[src/rtl/batch_ser_pkg.sv]
// Shared width helpers for the batch serializer FIFO; every width is derived
// from the instance parameters, nothing is fixed here.
package batch_ser_pkg;

    function automatic int unsigned ptrWidth(input int unsigned depth);
        return (depth > 1) ? $clog2(depth) : 1;
    endfunction

    function automatic int unsigned lvlWidth(input int unsigned depth);
        return ptrWidth(depth) + 1;
    endfunction

    // Bit offset of lane 'lane' inside a packed batch of dataW-wide words.
    function automatic int unsigned laneLsb(input int unsigned lane, input int unsigned dataW);
        return lane * dataW;
    endfunction

endpackage

[src/rtl/batch_ser_mem.sv]
// Storage array for the batch serializer: one batch-aligned LANES-wide write
// port and one registered single-word read port.
module batch_ser_mem
    import batch_ser_pkg::*;
#(
    parameter int unsigned DATA_W  = 36,
    parameter int unsigned LANES   = 4,
    parameter int unsigned BATCHES = 4
) (
    input  logic                             clk_i,
    input  logic                             rst_ni,
    input  logic                             we_i,
    input  logic [$clog2(BATCHES)-1:0]       wbatch_i,
    input  logic [LANES*DATA_W-1:0]          wdata_i,
    input  logic                             re_i,
    input  logic [ptrWidth(LANES*BATCHES)-1:0] raddr_i,
    output logic [DATA_W-1:0]                rdata_o
);

    localparam int unsigned DEPTH  = LANES * BATCHES;
    localparam int unsigned LANE_W = $clog2(LANES);

    logic [DATA_W-1:0] mem_q [DEPTH];
    logic [DATA_W-1:0] rdata_q;

    // The array itself is never reset; the control logic decides what is valid.
    always_ff @(posedge clk_i) begin
        if (we_i) begin
            for (int unsigned k = 0; k < LANES; k++) begin
                mem_q[{wbatch_i, LANE_W'(k)}] <= wdata_i[laneLsb(k, DATA_W) +: DATA_W];
            end
        end
    end

    always_ff @(posedge clk_i or negedge rst_ni) begin
        if (!rst_ni) begin
            rdata_q <= '0;
        end else if (re_i) begin
            rdata_q <= mem_q[raddr_i];
        end
    end

    assign rdata_o = rdata_q;

endmodule

[src/rtl/batch_serializer_fifo.sv]
// Multi-lane gather/serialise FIFO: one LANES-word batch in per write, one word
// out per read. Define BATCH_SER_ERR_EN to add sticky overflow/underflow outputs.
module batch_serializer_fifo
    import batch_ser_pkg::*;
#(
    parameter int unsigned DATA_W  = 36,
    parameter int unsigned LANES   = 4,
    parameter int unsigned BATCHES = 4,
    localparam int unsigned LVL_W  = lvlWidth(LANES * BATCHES)
) (
    input  logic                    clk_i,
    input  logic                    rst_ni,
    input  logic                    wr_en_i,
    input  logic [LANES*DATA_W-1:0] din_i,
    output logic                    wr_ready_o,
    input  logic                    rd_en_i,
    output logic [DATA_W-1:0]       dout_o,
    output logic                    dout_valid_o,
    output logic                    full_o,
    output logic                    empty_o,
    output logic [LVL_W-1:0]        level_o,
    output logic                    frame_done_o
`ifdef BATCH_SER_ERR_EN
    ,
    output logic                    overflow_o,
    output logic                    underflow_o
`endif
);

    localparam int unsigned DEPTH   = LANES * BATCHES;
    localparam int unsigned PTR_W   = ptrWidth(DEPTH);
    localparam int unsigned BATCH_W = $clog2(BATCHES);

    localparam logic [LVL_W-1:0] FULL_LVL  = LVL_W'(DEPTH - LANES);
    localparam logic [LVL_W-1:0] LANES_LVL = LVL_W'(LANES);
    localparam logic [PTR_W-1:0] LAST_WORD = PTR_W'(DEPTH - 1);

    // The write pointer is kept as a batch index; its lane bits are always zero.
    logic [BATCH_W-1:0] wrPtr_q, wrPtr_d;
    logic [PTR_W-1:0]   rdPtr_q, rdPtr_d;
    logic [PTR_W-1:0]   frameCnt_q, frameCnt_d;
    logic [LVL_W-1:0]   level_q, level_d;
    logic               full_q, full_d;
    logic               empty_q, empty_d;
    logic               doutValid_q, doutValid_d;
    logic               frameDone_q, frameDone_d;
    logic               wrAcc, rdAcc;

    assign wrAcc = wr_en_i && !full_q;
    assign rdAcc = rd_en_i && !empty_q;

    always_comb begin
        wrPtr_d     = wrPtr_q;
        rdPtr_d     = rdPtr_q;
        frameCnt_d  = frameCnt_q;
        level_d     = level_q + (wrAcc ? LANES_LVL : '0) - (rdAcc ? LVL_W'(1) : '0);
        full_d      = 1'b0;
        empty_d     = 1'b0;
        doutValid_d = rdAcc;
        frameDone_d = rdAcc && (frameCnt_q == LAST_WORD);
        if (wrAcc) begin
            wrPtr_d = wrPtr_q + BATCH_W'(1);
        end
        if (rdAcc) begin
            rdPtr_d    = rdPtr_q + PTR_W'(1);
            frameCnt_d = frameCnt_q + PTR_W'(1);
        end
        full_d  = level_d > FULL_LVL;
        empty_d = level_d == '0;
    end

    always_ff @(posedge clk_i or negedge rst_ni) begin
        if (!rst_ni) begin
            wrPtr_q     <= '0;
            rdPtr_q     <= '0;
            frameCnt_q  <= '0;
            level_q     <= '0;
            full_q      <= 1'b0;
            empty_q     <= 1'b1;
            doutValid_q <= 1'b0;
            frameDone_q <= 1'b0;
        end else begin
            wrPtr_q     <= wrPtr_d;
            rdPtr_q     <= rdPtr_d;
            frameCnt_q  <= frameCnt_d;
            level_q     <= level_d;
            full_q      <= full_d;
            empty_q     <= empty_d;
            doutValid_q <= doutValid_d;
            frameDone_q <= frameDone_d;
        end
    end

    batch_ser_mem #(
        .DATA_W  (DATA_W),
        .LANES   (LANES),
        .BATCHES (BATCHES)
    ) u_mem (
        .clk_i    (clk_i),
        .rst_ni   (rst_ni),
        .we_i     (wrAcc),
        .wbatch_i (wrPtr_q),
        .wdata_i  (din_i),
        .re_i     (rdAcc),
        .raddr_i  (rdPtr_q),
        .rdata_o  (dout_o)
    );

    assign wr_ready_o   = !full_q;
    assign full_o       = full_q;
    assign empty_o      = empty_q;
    assign level_o      = level_q;
    assign dout_valid_o = doutValid_q;
    assign frame_done_o = frameDone_q;

`ifdef BATCH_SER_ERR_EN
    logic overflow_q, overflow_d;
    logic underflow_q, underflow_d;

    // Sticky until reset so software can poll after the fact.
    always_comb begin
        overflow_d  = overflow_q  | (wr_en_i & full_q);
        underflow_d = underflow_q | (rd_en_i & empty_q);
    end

    always_ff @(posedge clk_i or negedge rst_ni) begin
        if (!rst_ni) begin
            overflow_q  <= 1'b0;
            underflow_q <= 1'b0;
        end else begin
            overflow_q  <= overflow_d;
            underflow_q <= underflow_d;
        end
    end

    assign overflow_o  = overflow_q;
    assign underflow_o = underflow_q;
`endif

endmodule

[config.mk]
export PLATFORM = ihp-sg13g2
export DESIGN_NAME = batch_serializer_fifo
export DESIGN_NICKNAME = d
export VERILOG_FILES = /design/src/rtl/batch_ser_pkg.sv /design/src/rtl/batch_ser_mem.sv /design/src/rtl/batch_serializer_fifo.sv
export SDC_FILE = /design/constraint.sdc
export NUM_CORES = 1
export LEC_CHECK = 0
export ABC_CLOCK_PERIOD_IN_PS = 2800
export BUFFER_PORTS_ARGS = -buffer_cell sg13g2_buf_4
export CORE_MARGIN = 24
export CORE_UTILIZATION = 53
export DETAILED_ROUTE_END_ITERATION = 10
export PLACE_DENSITY = 0.74
export SYNTH_ARGS = -nofsm -noshare
export SYNTH_HDL_FRONTEND = slang
export SYNTH_HIERARCHICAL = 1
export SYNTH_SLANG_ARGS = --single-unit
[constraint.sdc]
create_clock -name clk_i -period 2.8 [get_ports clk_i]
set_input_delay 0.14 -clock clk_i [delete_from_list [all_inputs] [get_ports clk_i]]
set_output_delay 0.14 -clock clk_i [all_outputs]
set_load 0.01 [all_outputs]
==> flow_summary.ini, run 1 <==
[route]
dr_wl_metal3_um = 43600
vias_per_cell = 5.79
first_pass_iters = 5
wl_metal4_um = 860
vias = 17400
wirelength_metal2_um = 53100
routedWlPerCell_um = 32.5
drtIter0Drc = 735
drc = 0
top_layer_used = Metal4
ant_nets = 0
totalWireLength_um = 97500

[power]
p_comb_share_pct = 27.2
clock_power_share_pct = 20.1
power_leakage_nw = 2670
sequentialPowerShare_pct = 52.7
p_sw_share_pct = 21.3
switching_power_mw = 8.11
ir_worst_vdd_mv = 7.08
p_int_mw = 30.0
finalPower_mw = 38.1
p_per_area_mw_per_mm2 = 576

[layout]
area_growth_pct = 23.0
nFillCells = 4247
drive_gt1_share_pct = 11.2
fin_nets = 3149
antenna_cells = 0
final_core_utilization_pct = 66.3
fin_cells = 3001

[synth]
yosysUniqueCellTypes = 37
ys_seq_area_share_pct = 57.5
yosysMostFrequentCell = mux2_1
avgSynthCellArea_sq_um = 28.1
ys_top_cells_by_count = mux2_1 (766), dfrbpq_1 (631), mux4_1 (78), buf_8 (70), nor2_1 (62)
ys_ff_latch = 631
ys.flop_type = dfrbpq_1
syn-cell-area_sq_mm = 0.0538
netlist.area_leader.share_pct = 57.5
synth.area.top_cells = dfrbpq_1 (57%), mux2_1 (26%), mux4_1 (5.5%), buf_8 (3.1%), buf_16 (1.2%)
yosys.area.top_type = dfrbpq_1
synth_cells = 1915
ys_warn_count = 4

[critical_path]
critPathKind = register to register
timing.rr.start = full_o
startpoint_type = register
crit_arrival_ns = 2.24
cp_max_fo = 8
crit_required_ns = 3.01
end_kind = register
crit_start = full_o

[hold_path]
min_from = wr_en_i
hold_class = primary input to register

[timing]
grt_setup_unrepaired = false
finalHoldViolations = 0
period_needed_ns = 2.03
drv_fanout = 1
period_share_pct = 72.4
worst_slew_pin_slew_ns = 0.725
fmax_mhz = 493
slew_violations = 0
setup-tns-final_ns = 0
slew_headroom_pct = 71.1
fin_worst_skew_ns = 0.0112
setup_violations = 0

[placed_design]
io_buffers = 193
dpl.hpwl_um = 73400
routabilityCongestion = 0.498
dp_cells = 2758

[die]
ioPinCount = 194
die_w_um = 367
start_util_pct = 53.9
die_area_sq_mm = 0.134
rows = 83
coreArea_sq_mm = 0.0998
chipHeight_um = 367
n_tap_cell = 0

[clock_tree]
cts_repair_resize_count = 0
cts_hold_buf = 145
cts_setup_buffers = 0
clk_pin_slew_worst_paths_ns = 0.03
cts.sinks = 631
cts_tree = built
cts_buffers = 96
insertion_delay_ns = 0.34
root_buffer = buf_16
clockBufferDepth = 3
htree_levels = 4

[global_route]
grt_max_degree = 17
overflow = 0
grt_pass1_vias = 19500
grtUsageTotal_pct = 9.53
grt_antenna_before_repair = 0
grt_pass1_wl_um = 148000

[status]
violations = fanout limit
status = finished, violations left

[run]
drv_cap = 0
## routing by layer
layer | track usage, % | vias to the layer above
Metal4 | 0 | 0
Metal1 | - | 9210
Metal5 | 0 | -
Metal3 | 15.3 | 142
Metal2 | 23.6 | 8028
## power by group through the flow
| stage | Sequential, mW | Combinational [mW] | Clock (mW) |
|---|---|---|---|
| after global routing | 20.4 | 11.2 | 8.04 |
| after global placement | 20.0 | 9.98 | 0 |
| after CTS | 20.1 | 10.4 | 7.72 |
| final | 20.1 | 10.4 | 7.66 |
| after floorplan | 19.5 | 9.04 | 0 |
| after detailed placement | 20.2 | 10.2 | 0 |
## through the flow
stage          instance area [sq um]  hold slack [ns]  setup slack (ns)
2_1_floorplan                  57900            0.237              1.66
3_3_place_gp                   59400            0.267             0.862
3_5_place_dp                   59400            0.270             0.792
4_1_cts                        66200         0.000902             0.759
5_1_grt                        66200         0.000803             0.595
6_report                       66200           0.0538             0.772
## sequential cells by signal (all words and copies together) (netlist names)
register       flops
dout_valid_o       1
frameCnt_q         4
wrPtr_q            2
full_o             1
rdPtr_q            4
level_o            5
u_mem/rdata_o     36
u_mem/mem_q      576
frame_done_o       1
empty_o            1
## kinds of logic after synthesis
logic type	count (synthesis)	synth area share, %
AOI/OAI and AO/OA	99	1.78
buffers and inverters	149	5.64
xor gates and xnor gates	15	0.405
DFF	631	57.5
other	1	0.0135
muxes	844	31.4
and+or+nand+nor	176	3.29
## critical path, cell delays in order (launching register included)
cell      delay (ns)
dfrbpq_1        0.18
nand2b_2        0.17
inv_2           0.09
buf_1           0.15
inv_1           0.09
nor3_2          0.31
buf_2           0.24
buf_2           0.19
buf_1           0.25
mux2_1          0.21
## final timing paths
| path | slack [ns] | depth (start not counted) | to |
|---|---|---|---|
| min in group asynchronous | 0.37 | 2 | level_o[2] |
| max reg2reg | 0.77 | 9 | u_mem/mem_q[0][17] |
| max in group asynchronous | 1.57 | 4 | u_mem/rdata_o[17] |
| min reg2reg | 0.28 | 1 | frameCnt_q[3] |
| min | 0.05 | 3 | wrPtr_q[0] |
| max | 0.77 | 9 | u_mem/mem_q[0][17] |
## cells in the final DEF, fill, tap and decap left out, types with 3 or more instances in the layout
cell type	instances
nor3_1	6
mux2_1	766
xor2_1	3
buf_4	196
mux4_1	78
nand2b_1	5
inv_1	9
buf_16	97
xnor2_1	12
nand2b_2	3
nand3_1	11
nand2_1	10
nor4_2	14
nor4_1	3
and2_1	3
a22oi_1	24
nand3b_1	6
or3_1	8
dfrbpq_1	631
a21oi_1	26
or4_1	4
tiehi	576
o21ai_1	45
dlygate4sd3_1	145
nor3_2	3
buf_2	16
nor2b_1	32
nor2_1	62
buf_1	194
## area by class of cell
type                       count  area, sq um  share of cell area (%)
timing repair buffer         552         6790                    10.3
inverter                      10         58.1                  0.0878
multi-input combinational   1134        19800                    30.0
clock buffer                  97         4400                    6.65
clock inverter                 1         5.44                 0.00823
sequential                   631        30900                    46.7
tie                          576         4180                    6.32
Note: power is estimated with default switching activity, not from simulation.
==> run 2, diff against run 1 <==
- ABC_CLOCK_PERIOD_IN_PS: 2800 -> 1600
- PLACE_DENSITY: 0.74 -> 0.77
- clock period: 2.8 -> 1.6 ns (I/O delays scaled with it)
==> run 2 against run 1 <==
Compared with the run above: the run still ends with fanout limit unresolved; core utilization up 0.68 points; register-to-register slack worse by 0.58 ns; combinational power up 79%; fmax up 44%; setup slack worse by 0.58 ns; largest cell class unchanged; largest power group unchanged; highest routed layer unchanged.
==> flow_summary.ini, run 2 (synthesis gave the netlist of run 1 again) <==
[status]
status = finished, violations left
violations = fanout limit

[critical_path]
cp_max_fo = 8
cpPeakStageDelay_ns = 0.20
crit_required_ns = 1.81
end_kind = register
ff2ff_setup_slack_ns = 0.19
crit_arrival_ns = 1.62
path_cells = nand2b_2 -> inv_2 -> inv_1 -> nor3_2 -> buf_8 -> buf_4 -> buf_2 -> mux2_1
startpoint_type = register
path_delay_family = buffers and inverters
critPathKind = register to register
cp_slowest_cell = mux2_1
worstPathBufferInverterCount = 5

[global_route]
grtUsageTotal_pct = 9.57
grt_pass1_vias = 19700
overflow = 0
grt_max_degree = 17
grt_antenna_before_repair = 0
grt_pass1_wl_um = 150000

[timing]
slew_violations = 0
fmax_mhz = 711
drv_fanout = 1
setup_violations = 0
setup-tns-final_ns = 0
worst_slew_pin_slew_ns = 0.400
finalHoldViolations = 0
period_needed_ns = 1.41
hold_slack_ns = 0.279
grt_setup_unrepaired = false
fin_worst_skew_ns = 0.00753
slew_headroom_pct = 84.0
period_share_pct = 87.9

[route]
drtIter0Drc = 697
vias = 17400
first_pass_iters = 5
vias_per_cell = 5.74
ant_nets = 0
drc = 0
routedWlPerCell_um = 32.4
totalWireLength_um = 98300

[layout]
layout_common_cells = mux2_1 (766), dfrbpq_1 (631), tiehi (576)
final_common_cell = mux2_1
final_core_utilization_pct = 66.9
fin_nets = 3182
fin_cells = 3034
largest_reg_flops = 576
drive_gt1_share_pct = 13.6
antenna_cells = 0
largest-register = u_mem/mem_q
area_growth_pct = 24.3

[placed_design]
routabilityCongestion = 0.504
dpl.hpwl_um = 73900
io_buffers = 193
dp_cells = 2789

[power]
p_sw_share_pct = 21.3
ir_worst_vdd_mv = 18.5
clock_power_share_pct = 19.9
sequentialPowerShare_pct = 52.4
finalPower_mw = 67.1
p_per_area_mw_per_mm2 = 1000
power_leakage_nw = 2660
p_int_mw = 52.8
switching_power_mw = 14.3
p_comb_share_pct = 27.7

[die]
die_w_um = 367
ioPinCount = 194
start_util_pct = 53.9
chipHeight_um = 367
die_area_sq_mm = 0.134
rows = 83
n_tap_cell = 0
coreArea_sq_mm = 0.0998

[clock_tree]
cts.sinks = 631
cts_tree = built
clk_pin_slew_worst_paths_ns = 0.02
insertion_delay_ns = 0.34
htree_levels = 4
clockBufferDepth = 3
cts_buffers = 96
cts_setup_buffers = 0
cts_repair_resize_count = 0
root_buffer = buf_16

[hold_path]
hold_class = register to register

[run]
drv_cap = 0
run 2: repair_timing:
action                                  4_1_cts  5_1_grt
endpoints found under the hold margin       580        0
hold buffers                                147        0
endpoints found under the setup margin        0        0
run 2: layer usage:
metal,vias to the layer above,track usage (%),wire length [um]
Metal5,-,0,0
Metal4,0,0.0948,992
Metal3,152,15.4,43400
Metal2,7993,23.6,53900
Metal1,9274,-,-
run 2: cell type report:
| cell class | instances | area [sq um] |
|---|---|---|
| clock buffers | 97 | 4400 |
| repair buffers | 585 | 7470 |
| fillers | 4182 | 33000 |
| multi-input cells | 1134 | 19800 |
| flip-flops and latches | 631 | 30900 |
| clock inverters | 1 | 5.44 |
| tie cells | 576 | 4180 |
| inverters | 10 | 58.1 |
run 2: path summary, 6_finish.rpt:
path,start,to,cells past startpoint
max in group asynchronous,rst_ni,u_mem/rdata_o[28],4
max reg2reg,full_o,u_mem/mem_q[0][14],8
max,full_o,u_mem/mem_q[0][14],8
min in group asynchronous,rst_ni,rdPtr_q[1],2
min,frameCnt_q[3],frameCnt_q[3],1
min reg2reg,frameCnt_q[3],frameCnt_q[3],1
run 2: power groups by stage:
| stage | clock, mW | combinational (mW) | sequential (mW) |
|---|---|---|---|
| 2_1_floorplan | 0 | 15.8 | 34.2 |
| 5_1_grt | 14.0 | 20.0 | 35.8 |
| 4_1_cts | 13.5 | 18.7 | 35.2 |
| 3_5_place_dp | 0 | 18.3 | 35.3 |
| 6_report | 13.4 | 18.6 | 35.2 |
| 3_3_place_gp | 0 | 17.9 | 35.0 |
run 2: per-stage QoR:
| stage | setup slack [ns] | instance area [sq um] |
|---|---|---|
| after floorplan | 0.465 | 57900 |
| after global placement | 0.197 | 60000 |
| after detailed placement | 0.180 | 60000 |
| after CTS | 0.135 | 66800 |
| after global routing | 0.0790 | 66800 |
| final | 0.194 | 66800 |
==> run 3, diff against run 2 <==
--- a/config.mk
+++ b/config.mk
@@ -11,2 +11,3 @@
 export CORE_UTILIZATION = 53
+export CTS_CLUSTER_DIAMETER = 150
 export DETAILED_ROUTE_END_ITERATION = 10
==> constraint.sdc (replaced) <==
create_clock -name clk_i -period 1.6 [get_ports clk_i]
set_input_delay 0 -clock clk_i [delete_from_list [all_inputs] [get_ports clk_i]]
set_output_delay 0 -clock clk_i [all_outputs]
set_load 0.01 [all_outputs]
==> run 3 against run 2 <==
Compared with the run above: the run still ends with fanout limit unresolved; critical path type unchanged; register-to-register slack lost 0.02 ns; non-clock buffer count grew 7; core utilization barely moved.
==> flow_summary.ini, run 3 (synthesis gave the netlist of run 1 again) <==
[status]
status = finished, violations left
violations = fanout limit

[layout]
largest-register = u_mem/mem_q
multi_input_area_sq_mm = 0.0198
largest_reg_flops = 576
layout_common_cells = mux2_1 (766), dfrbpq_1 (631), tiehi (576)
drive_gt1_share_pct = 13.5
final_common_cell = mux2_1
antenna_cells = 0
area_growth_pct = 24.4
final_design_area_no_fill_sq_mm = 0.0669
fin_nets = 3189
regArea_sq_mm = 0.0309
nFillCells = 4222

[critical_path]
crit_start = full_o
end_kind = register
path_cells = nand2b_2 -> inv_2 -> inv_1 -> nor3_2 -> buf_8 -> buf_4 -> buf_2 -> mux2_1
cp_slowest_cell = mux2_1
cpPeakStageDelay_ns = 0.20
crit_required_ns = 1.81
cp.depth = 8
critPathKind = register to register
ff2ff_setup_slack_ns = 0.18
startpoint_type = register
cp_max_fo = 8
timing.rr.start = full_o
crit_arrival_ns = 1.63
path_delay_family = buffers and inverters
reg2reg_depth = 8
worstPathBufferInverterCount = 5
r2r_end = u_mem/mem_q[2][12]

[hold_path]
holdPathEnd = u_mem/mem_q[10][18]
hold_class = primary input to register
whs_path_depth = 3
min_from = din_i[90]

[clock_tree]
cts_setup_buffers = 0
clockBufferDepth = 3
insertion_delay_ns = 0.34
cts_tree = built
htree_levels = 4
clk_pin_slew_worst_paths_ns = 0.02
root_buffer = buf_16
cts_buffers = 96
cts.sinks = 631

[power]
finalPower_mw = 67.2
p_comb_share_pct = 27.8
clock_power_share_pct = 19.9
power_leakage_nw = 2640
p_per_area_mw_per_mm2 = 1010
sequentialPowerShare_pct = 52.3
ir_worst_vdd_mv = 13.0
switching_power_mw = 14.4
p_sw_share_pct = 21.4
p_int_mw = 52.8

[die]
die_w_um = 367
die_area_sq_mm = 0.134
n_tap_cell = 0
coreArea_sq_mm = 0.0998
rows = 83
ioPinCount = 194
start_util_pct = 53.9
chipHeight_um = 367

[route]
vias = 17600
drtIter0Drc = 705
first_pass_iters = 5
ant_nets = 0
routedWlPerCell_um = 32.4
vias_per_cell = 5.80
drc = 0
totalWireLength_um = 98500

[timing]
slew_headroom_pct = 83.8
period_share_pct = 88.9
grt_setup_unrepaired = false
period_needed_ns = 1.42
setup_violations = 0
fmax_mhz = 703
setup-tns-final_ns = 0
drv_fanout = 1
fin_worst_skew_ns = 0.00887
finalHoldViolations = 0
slew_violations = 0
worst_slew_pin_slew_ns = 0.406

[placed_design]
dpl.hpwl_um = 74300
place_area_sq_mm = 0.0601
routabilityCongestion = 0.502
io_buffers = 193

[run]
drv_cap = 0

[global_route]
grt_antenna_before_repair = 2
grt_pass1_vias = 19500
grtUsageTotal_pct = 9.58
grt_max_degree = 17
overflow = 0
grt_pass1_wl_um = 150000
[run 3: routing by layer]
metal,wire length [um],vias up,track usage (%)
Metal1,-,9297,-
Metal2,54600,8160,23.8
Metal3,43000,171,15.4
Metal4,898,2,0.00948
Metal5,14,-,0
[run 3: power by group through the flow]
stage	clock [mW]	sequential [mW]	combinational (mW)
floorplan	0	34.2	15.8
global placement	0	35.0	18.0
detailed placement	0	35.3	18.3
CTS	13.5	35.2	18.7
global route	14.0	35.7	20.1
finish	13.4	35.2	18.7
[run 3: tightest hold or removal path, delay by kind of cell]
kind | cells | cell delay, ns
muxes | 1 | 0.10
buffers and inverters | 2 | 0.45
[run 3: through the flow]
stage	cells	hold slack, ns	util [%]	setup WS (ns)
4_1_cts	3041	0.163	67.0	0.165
2_1_floorplan	2490	0.0970	-	0.465
6_report	3041	0.250	67.0	0.178
3_5_place_dp	2796	0.209	60.2	0.193
5_1_grt	3041	0.166	67.0	0.0798
3_3_place_gp	2796	0.206	60.2	0.228
[run 3: timing repair]
action,CTS,global route
endpoints found under the hold margin,585,0
resized for setup,0,0
hold buffers,147,0
[run 3: worst max-delay path by stage]
stage                                    end  slack, ns
final                     u_mem/mem_q[2][12]       0.18
after global routing      u_mem/mem_q[2][12]       0.08
after CTS                 u_mem/mem_q[1][12]       0.16
after detailed placement   u_mem/rdata_o[34]       0.19
after global placement     u_mem/rdata_o[14]       0.23
after floorplan            u_mem/mem_q[0][0]       0.46
[run 3: area by class of cell]
| type | count | share of cell area, % |
|---|---|---|
| flip-flops and latches | 631 | 46.2 |
| clock inverters | 1 | 0.00814 |
| tie cells | 576 | 6.25 |
| clock buffers | 97 | 6.58 |
| inverters | 10 | 0.0868 |
| repair buffers | 592 | 11.2 |
| multi-input cells | 1134 | 29.6 |
